File: src/rtl/div5_serial_ctrl.sv
// div5_serial_ctrl: nibble-serial mod-15 accumulator deciding whether a BIT_WIDTH operand is divisible by 5.
// Latency: result valid NIBBLES cycles after acceptance (with DIV5_EARLY_EXIT_EN: 1 + index of highest nonzero nibble).
// Backpressure: result held stable in DONE until out_ready; no operand is accepted until the result is taken.
module div5_serial_ctrl #(
  parameter int BIT_WIDTH = 32
) (
  input  logic                 clk,
  input  logic                 rst,
  input  logic                 in_valid,
  output logic                 in_ready,
  input  logic [BIT_WIDTH-1:0] in_data,
  output logic                 out_valid,
  input  logic                 out_ready,
  output logic [3:0]           out_residue,
  output logic                 out_divisible,
  output logic                 busy
);

  localparam int NIBBLES = BIT_WIDTH / 4;
  localparam int CNT_W   = (NIBBLES > 1) ? $clog2(NIBBLES) : 1;
  localparam logic [CNT_W-1:0] CNT_LAST = CNT_W'(NIBBLES - 1);

  if ((BIT_WIDTH < 4) || ((BIT_WIDTH % 4) != 0)) begin : g_bad_width
    $error("div5_serial_ctrl: BIT_WIDTH must be a multiple of 4 and >= 4");
  end

  typedef enum logic [1:0] {
    IDLE  = 2'd0,
    ACCUM = 2'd1,
    DONE  = 2'd2
  } state_t;

  state_t               state_q, state_d;
  logic [BIT_WIDTH-1:0] shreg_q, shreg_d;
  logic [3:0]           acc_q, acc_d;
  logic [CNT_W-1:0]     cnt_q, cnt_d;

  logic [4:0]           sum;
  logic [BIT_WIDTH-1:0] shifted;
  logic                 last;

  always_ff @(posedge clk or negedge rst) begin
    if (!rst) begin
      state_q <= IDLE;
      shreg_q <= '0;
      acc_q   <= '0;
      cnt_q   <= '0;
    end else begin
      state_q <= state_d;
      shreg_q <= shreg_d;
      acc_q   <= acc_d;
      cnt_q   <= cnt_d;
    end
  end

  always_comb begin
    state_d = state_q;
    shreg_d = shreg_q;
    acc_d   = acc_q;
    cnt_d   = cnt_q;
    sum     = {1'b0, acc_q} + {1'b0, shreg_q[3:0]};
    shifted = shreg_q >> 4;
`ifdef DIV5_EARLY_EXIT_EN
    last    = (cnt_q == CNT_LAST) || (shifted == '0);
`else
    last    = (cnt_q == CNT_LAST);
`endif

    case (state_q)
      IDLE: begin
        if (in_valid) begin
          shreg_d = in_data;
          acc_d   = '0;
          cnt_d   = '0;
          state_d = ACCUM;
        end
      end
      ACCUM: begin
        // End-around carry folds 16 back to 1, so the sum stays congruent mod 15.
        acc_d   = sum[3:0] + {3'b000, sum[4]};
        shreg_d = shifted;
        cnt_d   = cnt_q + CNT_W'(1);
        if (last) begin
          state_d = DONE;
        end
      end
      DONE: begin
        if (out_ready) begin
          state_d = IDLE;
        end
      end
      default: state_d = IDLE;
    endcase
  end

  // in_ready is masked by rst so it reads 0 for the whole reset interval.
  assign in_ready      = rst & (state_q == IDLE);
  assign out_valid     = (state_q == DONE);
  assign busy          = (state_q != IDLE);
  assign out_residue   = out_valid ? acc_q : 4'd0;
  assign out_divisible = out_valid & (acc_q[3] ~^ acc_q[1]) & (acc_q[2] ~^ acc_q[0]);

endmodule

File: config.mk
export PLATFORM = ihp-sg13g2
export DESIGN_NAME = div5_serial_ctrl
export DESIGN_NICKNAME = d
export VERILOG_FILES = /design/src/rtl/div5_serial_ctrl.sv
export SDC_FILE = /design/constraint.sdc
export NUM_CORES = 1
export LEC_CHECK = 0
export BUFFER_PORTS_ARGS = -buffer_cell sg13g2_buf_2
export CORE_MARGIN = 25
export CORE_UTILIZATION = 39
export DETAILED_ROUTE_END_ITERATION = 6
export SLEW_MARGIN = 20
export SYNTH_ARGS = -nofsm -noshare
export SYNTH_HDL_FRONTEND = slang
export SYNTH_SLANG_ARGS = --single-unit
File: constraint.sdc
create_clock -name clk -period 2.98 [get_ports clk]
set_clock_uncertainty 0.05 [all_clocks]
set_input_delay 0.447 -clock clk [delete_from_list [all_inputs] [get_ports clk]]
set_output_delay 0.447 -clock clk [all_outputs]
set_load 0.01 [all_outputs]
==> results of run 1 <==
-- critical path: cells and delay by family --
kind | cells | cell delay [ps]
AO/OA/AOI/OAI | 2 | 390
buffers and inverters | 4 | 690
AND/OR/NAND/NOR | 1 | 80
-- synthesized netlist by cell type, types with 3 or more instances --
cell | instances | area, µm²
xor2_1 | 4 | 58.1
or2_1 | 3 | 27.2
a22oi_1 | 6 | 65.1
nor3_1 | 3 | 27.2
xnor2_1 | 4 | 58.1
nand2_1 | 35 | 254
a21oi_1 | 33 | 299
mux2_1 | 3 | 54.4
a21o_1 | 6 | 76.2
nor2b_1 | 3 | 27.2
buf_2 | 3 | 27.2
o21ai_1 | 39 | 354
dfrbpq_1 | 41 | 2010
nor2_1 | 9 | 65.3
buf_1 | 13 | 94.3
a221oi_1 | 3 | 43.5
and2_1 | 32 | 290
inv_1 | 7 | 38.1
-- sequential cells by signal, summed over array words and instances (netlist names) --
name / count
shreg_q: 32
acc_q: 4
cnt_q: 3
state_q: 2
-- per-layer routing --
metal   routed length (µm)  up-vias  global-route usage [%]  part of all wire (%)
Metal1                   -     1043                       -                     -
Metal4                  39        0                       0                  0.51
Metal2                4510      826                    12.8                    59
Metal3                3150       12                    6.58                    41
Metal5                   0        -                       0                     0
-- cell type report --
class / count / area [µm²]
Clock buffer: 9 / 131
Clock inverter: 7 / 38.1
Fill cell: 628 / 5350
Inverter: 7 / 38.1
Multi-Input combinational cell: 191 / 1810
Sequential cell: 41 / 2010
Timing Repair Buffer: 70 / 586
-- kinds of logic (layout without fill, tap and decap cells) --
kind of cell | Yosys count | after routing | synth area share, %
flops | 41 | 41 | 49.5
mux | 4 | 4 | 1.83
compound gates | 88 | 88 | 21.0
simple gates | 91 | 91 | 18.8
xor+xnor | 8 | 8 | 2.86
buf+inv | 26 | 93 | 5.99
-- worst paths after layout --
kind | endpoint | cells past startpoint | start
worst min register to register | shreg_q[23] | 2 | shreg_q[23]
min in group asynchronous | shreg_q[30] | 1 | rst
worst max-delay path | shreg_q[15] | 7 | in_valid
max in group asynchronous | shreg_q[12] | 4 | rst
worst max register to register | shreg_q[15] | 6 | state_q[0]
worst min-delay path | shreg_q[23] | 2 | shreg_q[23]
-- power by group through the flow --
stage / sequential (mW) / combinational, mW / clock [mW]
4_1_cts: 1.17 / 0.825 / 0.254
6_report: 1.17 / 0.818 / 0.247
3_3_place_gp: 1.18 / 0.805 / 0
5_1_grt: 1.20 / 0.927 / 0.275
2_1_floorplan: 1.15 / 0.690 / 0
3_5_place_dp: 1.18 / 0.820 / 0
==> impl_metrics.env, run 1 <==
export IMPL_status="finished clean"
export IMPL_setup_violations_final=0
export IMPL_final_cell_area_um2=4610
export IMPL_yosysSeqAreaShare_pct=49.5
export IMPL_h_tree_depth=3
export IMPL_placed_area_um2=4440
export IMPL_die_height_um=152
export IMPL_core_region_area_um2=9950
export IMPL_arrival_ps=1610
export IMPL_dp_hpwl_mm=6.05
export IMPL_vias=1881
export IMPL_cts_path_max_buffers=2
export IMPL_power_switching_mw=0.679
export IMPL_start_kind="input port"
export IMPL_critPathSlowestCell="o21ai_1"
export IMPL_pin_count=44
export IMPL_clk_pin_slew_worst_paths_ps=40
export IMPL_postCtsSetupBuffers=0
export IMPL_portBuffers=43
export IMPL_ys_warn_count=1
export IMPL_dpl_cell_count=309
export IMPL_cap_violations=0
export IMPL_whs_ps=234
export IMPL_power_internal_mw=1.56
export IMPL_cts_resized=0
export IMPL_mostFrequentLayoutCells="buf_2, dfrbpq_1, o21ai_1"
export IMPL_min_period_ps=1570
export IMPL_grt_pass1_wl_mm=12.3
export IMPL_cts_hold_buf=0
export IMPL_power_mw=2.24
export IMPL_synth_seq_cells=41
export IMPL_vias_per_cell=5.79
export IMPL_cts_tree="built"
export IMPL_num_antenna_cells=0
export IMPL_finalSetupTns_ps=0
export IMPL_cpMostUsedCell="buf_1"
export IMPL_cp_cell_sequence="buf_2 -> o21ai_1 -> buf_1 -> buf_1 -> buf_1 -> nand2_1 -> o21ai_1"
export IMPL_ant_nets=0
export IMPL_syn_area_um2=4060
export IMPL_track_usage_pct=4.65
export IMPL_max_freq_mhz=639
export IMPL_drv_fanout=0
export IMPL_switching_share_pct=30.4
export IMPL_tightest_slew_ps=418
export IMPL_start_util_pct=40.8
export IMPL_cts_sinks=41
export IMPL_place_gp_congestion=0.475
export IMPL_drt_wl_total_mm=7.71
export IMPL_syn_to_final_growth_pct=13.6
export IMPL_final_cells=325
export IMPL_slew_violations=0
export IMPL_synth_main_ff_cell="dfrbpq_1"
export IMPL_worst_slack_ps=1410
export IMPL_seqPwrFrac_pct=52.4
export IMPL_syn_num_nets=294
export IMPL_final_hold_viol_count=0
export IMPL_final_common_cell="buf_2"
export IMPL_clkPwrFrac_pct=11.0
export IMPL_dr_first_iter_drc_count=140
export IMPL_post_drt_wl_per_cell_um=23.7
export IMPL_slowest_delay_ps=340
export IMPL_grt_pass1_vias=1948
export IMPL_end_kind="flip-flop"
export IMPL_crit_type="in -> reg"
export IMPL_ir_drop_uv=3750
export IMPL_drcViolationCount=0
export IMPL_combPwrFrac_pct=36.5
export IMPL_nWellTaps=0
export IMPL_synthCells=258
export IMPL_min_path_type="reg -> reg"
export IMPL_grt_max_degree=9
export IMPL_power_density_nw_per_um2=486
export IMPL_ff2ff_setup_slack_ps=1430
export IMPL_rsz0062_at_grt="no"
export IMPL_overflow=0
export IMPL_slew_limit_headroom_pct=83.3
export IMPL_cp_required_ps=3020
export IMPL_dieWidth_um=152
export IMPL_drive_gt1_share_pct=16.9
export IMPL_fin_util_pct=46.3
export IMPL_clk_latency_ps=220
export IMPL_drtPass1Iterations=4
export IMPL_rows=26
export IMPL_fp_dieArea_um2=23100
export IMPL_cts_root_buffer="buf_4"
export IMPL_path_max_fanout=8
export IMPL_dpl_worst_slack_ps=1200
export IMPL_antenna_found_initial=0
export IMPL_nets=356
export IMPL_ys_types=28
export IMPL_finalCritPeriodShare_pct=52.6
export IMPL_p_leak_nw=351
export IMPL_cts_inserted_buffers=9
export IMPL_syn_avg_cell_area_um2=15.7
(Power assumes the default switching activity.)
==> run 2: changes to the inputs <==
--- a/config.mk
+++ b/config.mk
@@ -5,6 +5,7 @@
 export SDC_FILE = /design/constraint.sdc
 export NUM_CORES = 1
 export LEC_CHECK = 0
+export ABC_AREA = 1
 export BUFFER_PORTS_ARGS = -buffer_cell sg13g2_buf_2
 export CORE_MARGIN = 25
 export CORE_UTILIZATION = 39
==> constraint.sdc (replaced) <==
create_clock -name clk -period 1.6 [get_ports clk]
set_clock_uncertainty 0.05 [all_clocks]
set_input_delay 0.24 -clock clk [delete_from_list [all_inputs] [get_ports clk]]
set_output_delay 0.24 -clock clk [all_outputs]
set_load 0.01 [all_outputs]
==> impl_metrics.env, run 2 <==
export IMPL_largest_reg_flops=32
export IMPL_drt_wl_total_mm=7.31
export IMPL_vias_per_cell=5.44
export IMPL_vias=1780
export IMPL_ys_warn_count=1
export IMPL_yosysSeqAreaShare_pct=52.7
export IMPL_post_drt_wl_per_cell_um=22.3
export IMPL_place_gp_congestion=0.498
export IMPL_slew_limit_headroom_pct=90.0
export IMPL_cts_inserted_buffers=9
export IMPL_cp_cell_sequence="inv_1 -> nor2_1 -> inv_1 -> nor3_1 -> buf_2"
export IMPL_power_density_nw_per_um2=929
export IMPL_rows=25
export IMPL_final_hold_viol_count=0
export IMPL_dr_first_iter_drc_count=99
export IMPL_cts_root_buffer="buf_4"
export IMPL_power_internal_mw=2.90
export IMPL_syn_to_final_growth_pct=17.5
export IMPL_min_path_type="in -> reg"
export IMPL_nets=358
export IMPL_yosysMostFrequentCell="nor2_1"
export IMPL_mostFrequentLayoutCells="buf_2, nor2_1, dfrbpq_1"
export IMPL_pin_count=44
export IMPL_max_freq_mhz=814
export IMPL_dpl_cell_count=311
export IMPL_yosysTopAreaCellShare_pct=52.7
export IMPL_start_util_pct=41.2
export IMPL_grt_pass1_wl_mm=11.7
export IMPL_min_period_ps=1230
export IMPL_arrival_ps=940
export IMPL_drive_gt1_share_pct=18.7
export IMPL_clkPwrFrac_pct=11.2
export IMPL_core_region_area_um2=9250
export IMPL_cts_hold_buf=0
export IMPL_final_common_cell="buf_2"
export IMPL_power_switching_mw=1.26
export IMPL_synth_common_cells="nor2_1, dfrbpq_1, a21oi_1, o21ai_1, inv_1"
export IMPL_num_antenna_cells=0
export IMPL_drtPass1Iterations=4
export IMPL_cpMostUsedCell="inv_1"
export IMPL_nWellTaps=0
export IMPL_syn_area_um2=3810
export IMPL_cts_sinks=41
export IMPL_synthCells=254
export IMPL_switching_share_pct=30.2
export IMPL_fp_dieArea_um2=22100
export IMPL_drcViolationCount=0
export IMPL_portBuffers=43
export IMPL_combPwrFrac_pct=34.8
export IMPL_cp_buffers_inverters=3
export IMPL_track_usage_pct=4.81
export IMPL_path_max_fanout=6
export IMPL_syn_num_nets=290
export IMPL_fill_cells=573
export IMPL_clk_latency_ps=230
export IMPL_crit_type="reg -> out"
export IMPL_ant_nets=0
export IMPL_slew_violations=0
export IMPL_overflow=0
export IMPL_start_kind="flip-flop"
export IMPL_synth_area_top_cells="dfrbpq_1, nor2_1, a21oi_1"
export IMPL_ir_drop_uv=4820
export IMPL_slowest_delay_ps=190
export IMPL_final_cells=327
export IMPL_grt_pass1_vias=1966
export IMPL_cts_resized=0
export IMPL_seqPwrFrac_pct=54.0
export IMPL_rsz0062_at_grt="no"
export IMPL_finalSetupTns_ps=0
export IMPL_synth_main_ff_cell="dfrbpq_1"
export IMPL_finalCritPeriodShare_pct=76.8
export IMPL_fin_util_pct=48.4
export IMPL_drv_fanout=0
export IMPL_tightest_slew_ps=250
export IMPL_antenna_found_initial=0
export IMPL_reg_top3="shreg_q x32, acc_q x4, cnt_q x3"
export IMPL_dieWidth_um=149
export IMPL_cap_violations=0
export IMPL_top_register="shreg_q"
export IMPL_clk_pin_slew_worst_paths_ps=40
export IMPL_setup_violations_final=0
export IMPL_grt_max_degree=9
export IMPL_h_tree_depth=3
export IMPL_critPathSlowestCell="dfrbpq_1"
export IMPL_ys_types=18
export IMPL_syn_avg_cell_area_um2=15.0
export IMPL_die_height_um=149
export IMPL_cp_top_family="buffers and inverters"
export IMPL_cts_tree="built"
export IMPL_cts_path_max_buffers=2
export IMPL_cp_required_ps=1310
export IMPL_end_kind="output port"
export IMPL_synth_area_leader_cell="dfrbpq_1"
export IMPL_status="finished clean"
export IMPL_postCtsSetupBuffers=0
export IMPL_p_leak_nw=316
export IMPL_synth_seq_cells=41
export IMPL_dp_hpwl_mm=5.78
==> run 2: cell types whose count changed after synthesis, sizes merged, moves of 7 or more <==
| cell | change |
|---|---|
| nor2 | +34 |
| and2 | -32 |
| nand2b | +20 |
| inv | +16 |
| nand2 | -16 |
| nand3 | +14 |
| o21ai | -14 |
| buf | -7 |
==> run 2: routing by layer <==
metal	GRT usage, %	share of wire, %	vias to the layer above	routed length, µm
Metal5	0	0	-	0
Metal4	0	0.15	0	11
Metal3	7.87	45	4	3260
Metal2	11.8	55	778	4030
Metal1	-	-	998	-
==> run 2: kinds of logic after synthesis <==
kind of cell,count (synthesis),synth area share (%)
simple gates,109,23.6
xor+xnor,8,3.05
buf+inv,35,5.76
compound gates,61,14.8
flops,41,52.7
==> run 2: layout make-up <==
cell class | instances | area, µm² | share of cell area [%]
repair buffers | 69 | 591 | 13.2
multi-input cells | 178 | 1580 | 35.3
flip-flops and latches | 41 | 2010 | 44.9
inverters | 23 | 125 | 2.80
clock inverters | 7 | 38.1 | 0.852
clock buffers | 9 | 131 | 2.92
==> run 2: through the flow <==
step	area, µm²	power, mW	hold WS [ps]	worst slack (ps)
after floorplan	3810	3.30	229	577
after global placement	4300	3.67	242	467
after detailed placement	4310	3.71	244	451
after CTS	4470	4.19	103	352
after global routing	4470	4.48	98.7	199
final	4470	4.16	109	371
==> run 2: worst paths after layout <==
check,from,to,slack [ps],depth (start not counted)
setup / recovery,state_q[1],out_divisible,370,5
hold / removal,out_ready,state_q[1],110,2
setup reg to reg,acc_q[0],acc_q[3],410,10
hold reg to reg,shreg_q[4],shreg_q[4],260,2
max in group asynchronous,rst,shreg_q[28],750,4
min in group asynchronous,rst,shreg_q[23],190,1
==> run 2: power groups by stage <==
stage,registers [mW],clock network (mW),logic (mW)
floorplan,2.22,0,1.08
global placement,2.26,0,1.41
detailed placement,2.27,0,1.45
CTS,2.25,0.480,1.46
global route,2.28,0.523,1.67
finish,2.24,0.465,1.45
==> run 3: changes to the inputs <==
==> constraint.sdc (replaced) <==
create_clock -name clk -period 1.2 [get_ports clk]
set_clock_uncertainty 0.05 [all_clocks]
set_input_delay 0.18 -clock clk [delete_from_list [all_inputs] [get_ports clk]]
set_output_delay 0.18 -clock clk [all_outputs]
set_load 0.01 [all_outputs]
==> impl_metrics.env, run 3 (synthesis gave the netlist of run 2 again) <==
export IMPL_dp_hpwl_mm=5.93
export IMPL_largest_reg_flops=32
export IMPL_max_freq_mhz=894
export IMPL_syn_to_final_growth_pct=21.0
export IMPL_drcViolationCount=0
export IMPL_end_kind="flip-flop"
export IMPL_grt_max_degree=9
export IMPL_ir_drop_uv=22700
export IMPL_pin_count=44
export IMPL_die_height_um=149
export IMPL_clk_pin_slew_worst_paths_ps=40
export IMPL_cts_sinks=41
export IMPL_seqPwrFrac_pct=52.8
export IMPL_final_common_cell="buf_2"
export IMPL_placed_area_um2=4410
export IMPL_worst_slack_ps=81.7
export IMPL_power_switching_mw=1.71
export IMPL_setup_violations_final=0
export IMPL_dpl_worst_slack_ps=76.0
export IMPL_clkPwrFrac_pct=10.7
export IMPL_routed_wl_metal3_mm=3.22
export IMPL_final_cell_area_um2=4610
export IMPL_cp_required_ps=1270
export IMPL_finalCritPeriodShare_pct=93.2
export IMPL_rows=25
export IMPL_slew_limit_headroom_pct=91.0
export IMPL_slew_violations=0
export IMPL_wl_metal2_mm=4.08
export IMPL_combPwrFrac_pct=36.5
export IMPL_mostFrequentLayoutCells="buf_2, nor2_1, dfrbpq_1"
export IMPL_maxUsedRoutingLayer="Metal4"
export IMPL_fp_dieArea_um2=22100
export IMPL_status="finished clean"
export IMPL_reg_top3="shreg_q x32, acc_q x4, cnt_q x3"
export IMPL_min_path_type="in -> reg"
export IMPL_drt_wl_total_mm=7.35
export IMPL_cts_hold_buf=0
export IMPL_post_drt_wl_per_cell_um=21.9
export IMPL_min_period_ps=1120
export IMPL_dr_first_iter_drc_count=80
export IMPL_h_tree_depth=3
export IMPL_top_register="shreg_q"
export IMPL_num_antenna_cells=0
export IMPL_final_hold_viol_count=0
export IMPL_wl_metal4_um=55
export IMPL_cts_root_buffer="buf_4"
export IMPL_vias_per_cell=5.23
export IMPL_tightest_slew_ps=225
export IMPL_fin_util_pct=49.8
export IMPL_cts_path_max_buffers=2
export IMPL_vias=1757
export IMPL_place_gp_congestion=0.499
export IMPL_track_usage_pct=4.89
export IMPL_nets=367
export IMPL_path_max_fanout=3
export IMPL_p_leak_nw=307
export IMPL_grt_pass1_wl_mm=11.8
export IMPL_drive_gt1_share_pct=21.7
export IMPL_cts_inserted_buffers=9
export IMPL_drv_fanout=0
export IMPL_power_internal_mw=3.99
export IMPL_switching_share_pct=30.0
export IMPL_grt_pass1_vias=1937
export IMPL_drtPass1Iterations=4
export IMPL_start_kind="flip-flop"
export IMPL_portBuffers=43
export IMPL_start_util_pct=41.2
export IMPL_power_density_nw_per_um2=1240
export IMPL_overflow=0
export IMPL_nWellTaps=0
export IMPL_clk_latency_ps=230
export IMPL_dieWidth_um=149
export IMPL_ant_nets=0
export IMPL_cts_tree="built"
export IMPL_crit_type="reg -> reg"
export IMPL_core_region_area_um2=9250
export IMPL_arrival_ps=1180
export IMPL_antenna_found_initial=0
export IMPL_cap_violations=0
## run 3: per-stage QoR
step | hold WS, ps | std cells | power (mW) | setup TNS [ps]
CTS | 61.0 | 334 | 5.71 | 0
global route | 56.3 | 336 | 6.14 | -2.59
detailed placement | 242 | 318 | 5.08 | 0
finish | 69.1 | 336 | 5.69 | 0
global placement | 243 | 318 | 5.04 | 0
floorplan | 212 | 254 | 4.40 | 0
## run 3: area by class of cell
type	count	area [µm²]
Sequential cell	41	2010
Inverter	23	127
Multi-Input combinational cell	178	1580
Fill cell	577	4650
Clock inverter	7	38.1
Clock buffer	9	131
Timing Repair Buffer	78	715
## run 3: repair_timing
item,4_1_cts,5_1_grt
gates resized for setup,0,5
endpoints found under the hold margin,0,0
endpoints found under the setup margin,0,8
setup buffers,0,2
## run 3: critical path: stages (launching register included)
cell      delay [ps]
dfrbpq_1         220
nand2_2           80
o21ai_1          110
buf_1            100
xor2_1           140
nand4_1          170
nand2_1           60
nand2_1           50
nand2_1           30
## run 3: power by group through the flow
stage          sequential, mW  clock [mW]  combinational, mW
4_1_cts                  3.01       0.629               2.07
5_1_grt                  3.07       0.688               2.38
2_1_floorplan            2.96           0               1.44
3_3_place_gp             3.02           0               2.03
6_report                 3.01       0.607               2.08
3_5_place_dp             3.03           0               2.05
## run 3: worst paths after layout
kind / from / end / slack (ps) / cells after the start
min in group asynchronous: rst / shreg_q[16] / 130 / 1
min: out_ready / state_q[1] / 70 / 2
min reg2reg: shreg_q[16] / shreg_q[16] / 250 / 2
max: shreg_q[0] / acc_q[3] / 80 / 8
max in group asynchronous: rst / shreg_q[1] / 620 / 3
max reg2reg: shreg_q[0] / acc_q[3] / 80 / 8
## run 3: metal layers
layer	GRT usage (%)	up-vias
Metal2	12.5	731
Metal3	7.63	6
Metal1	-	1020
Metal5	0	-
Metal4	0	0
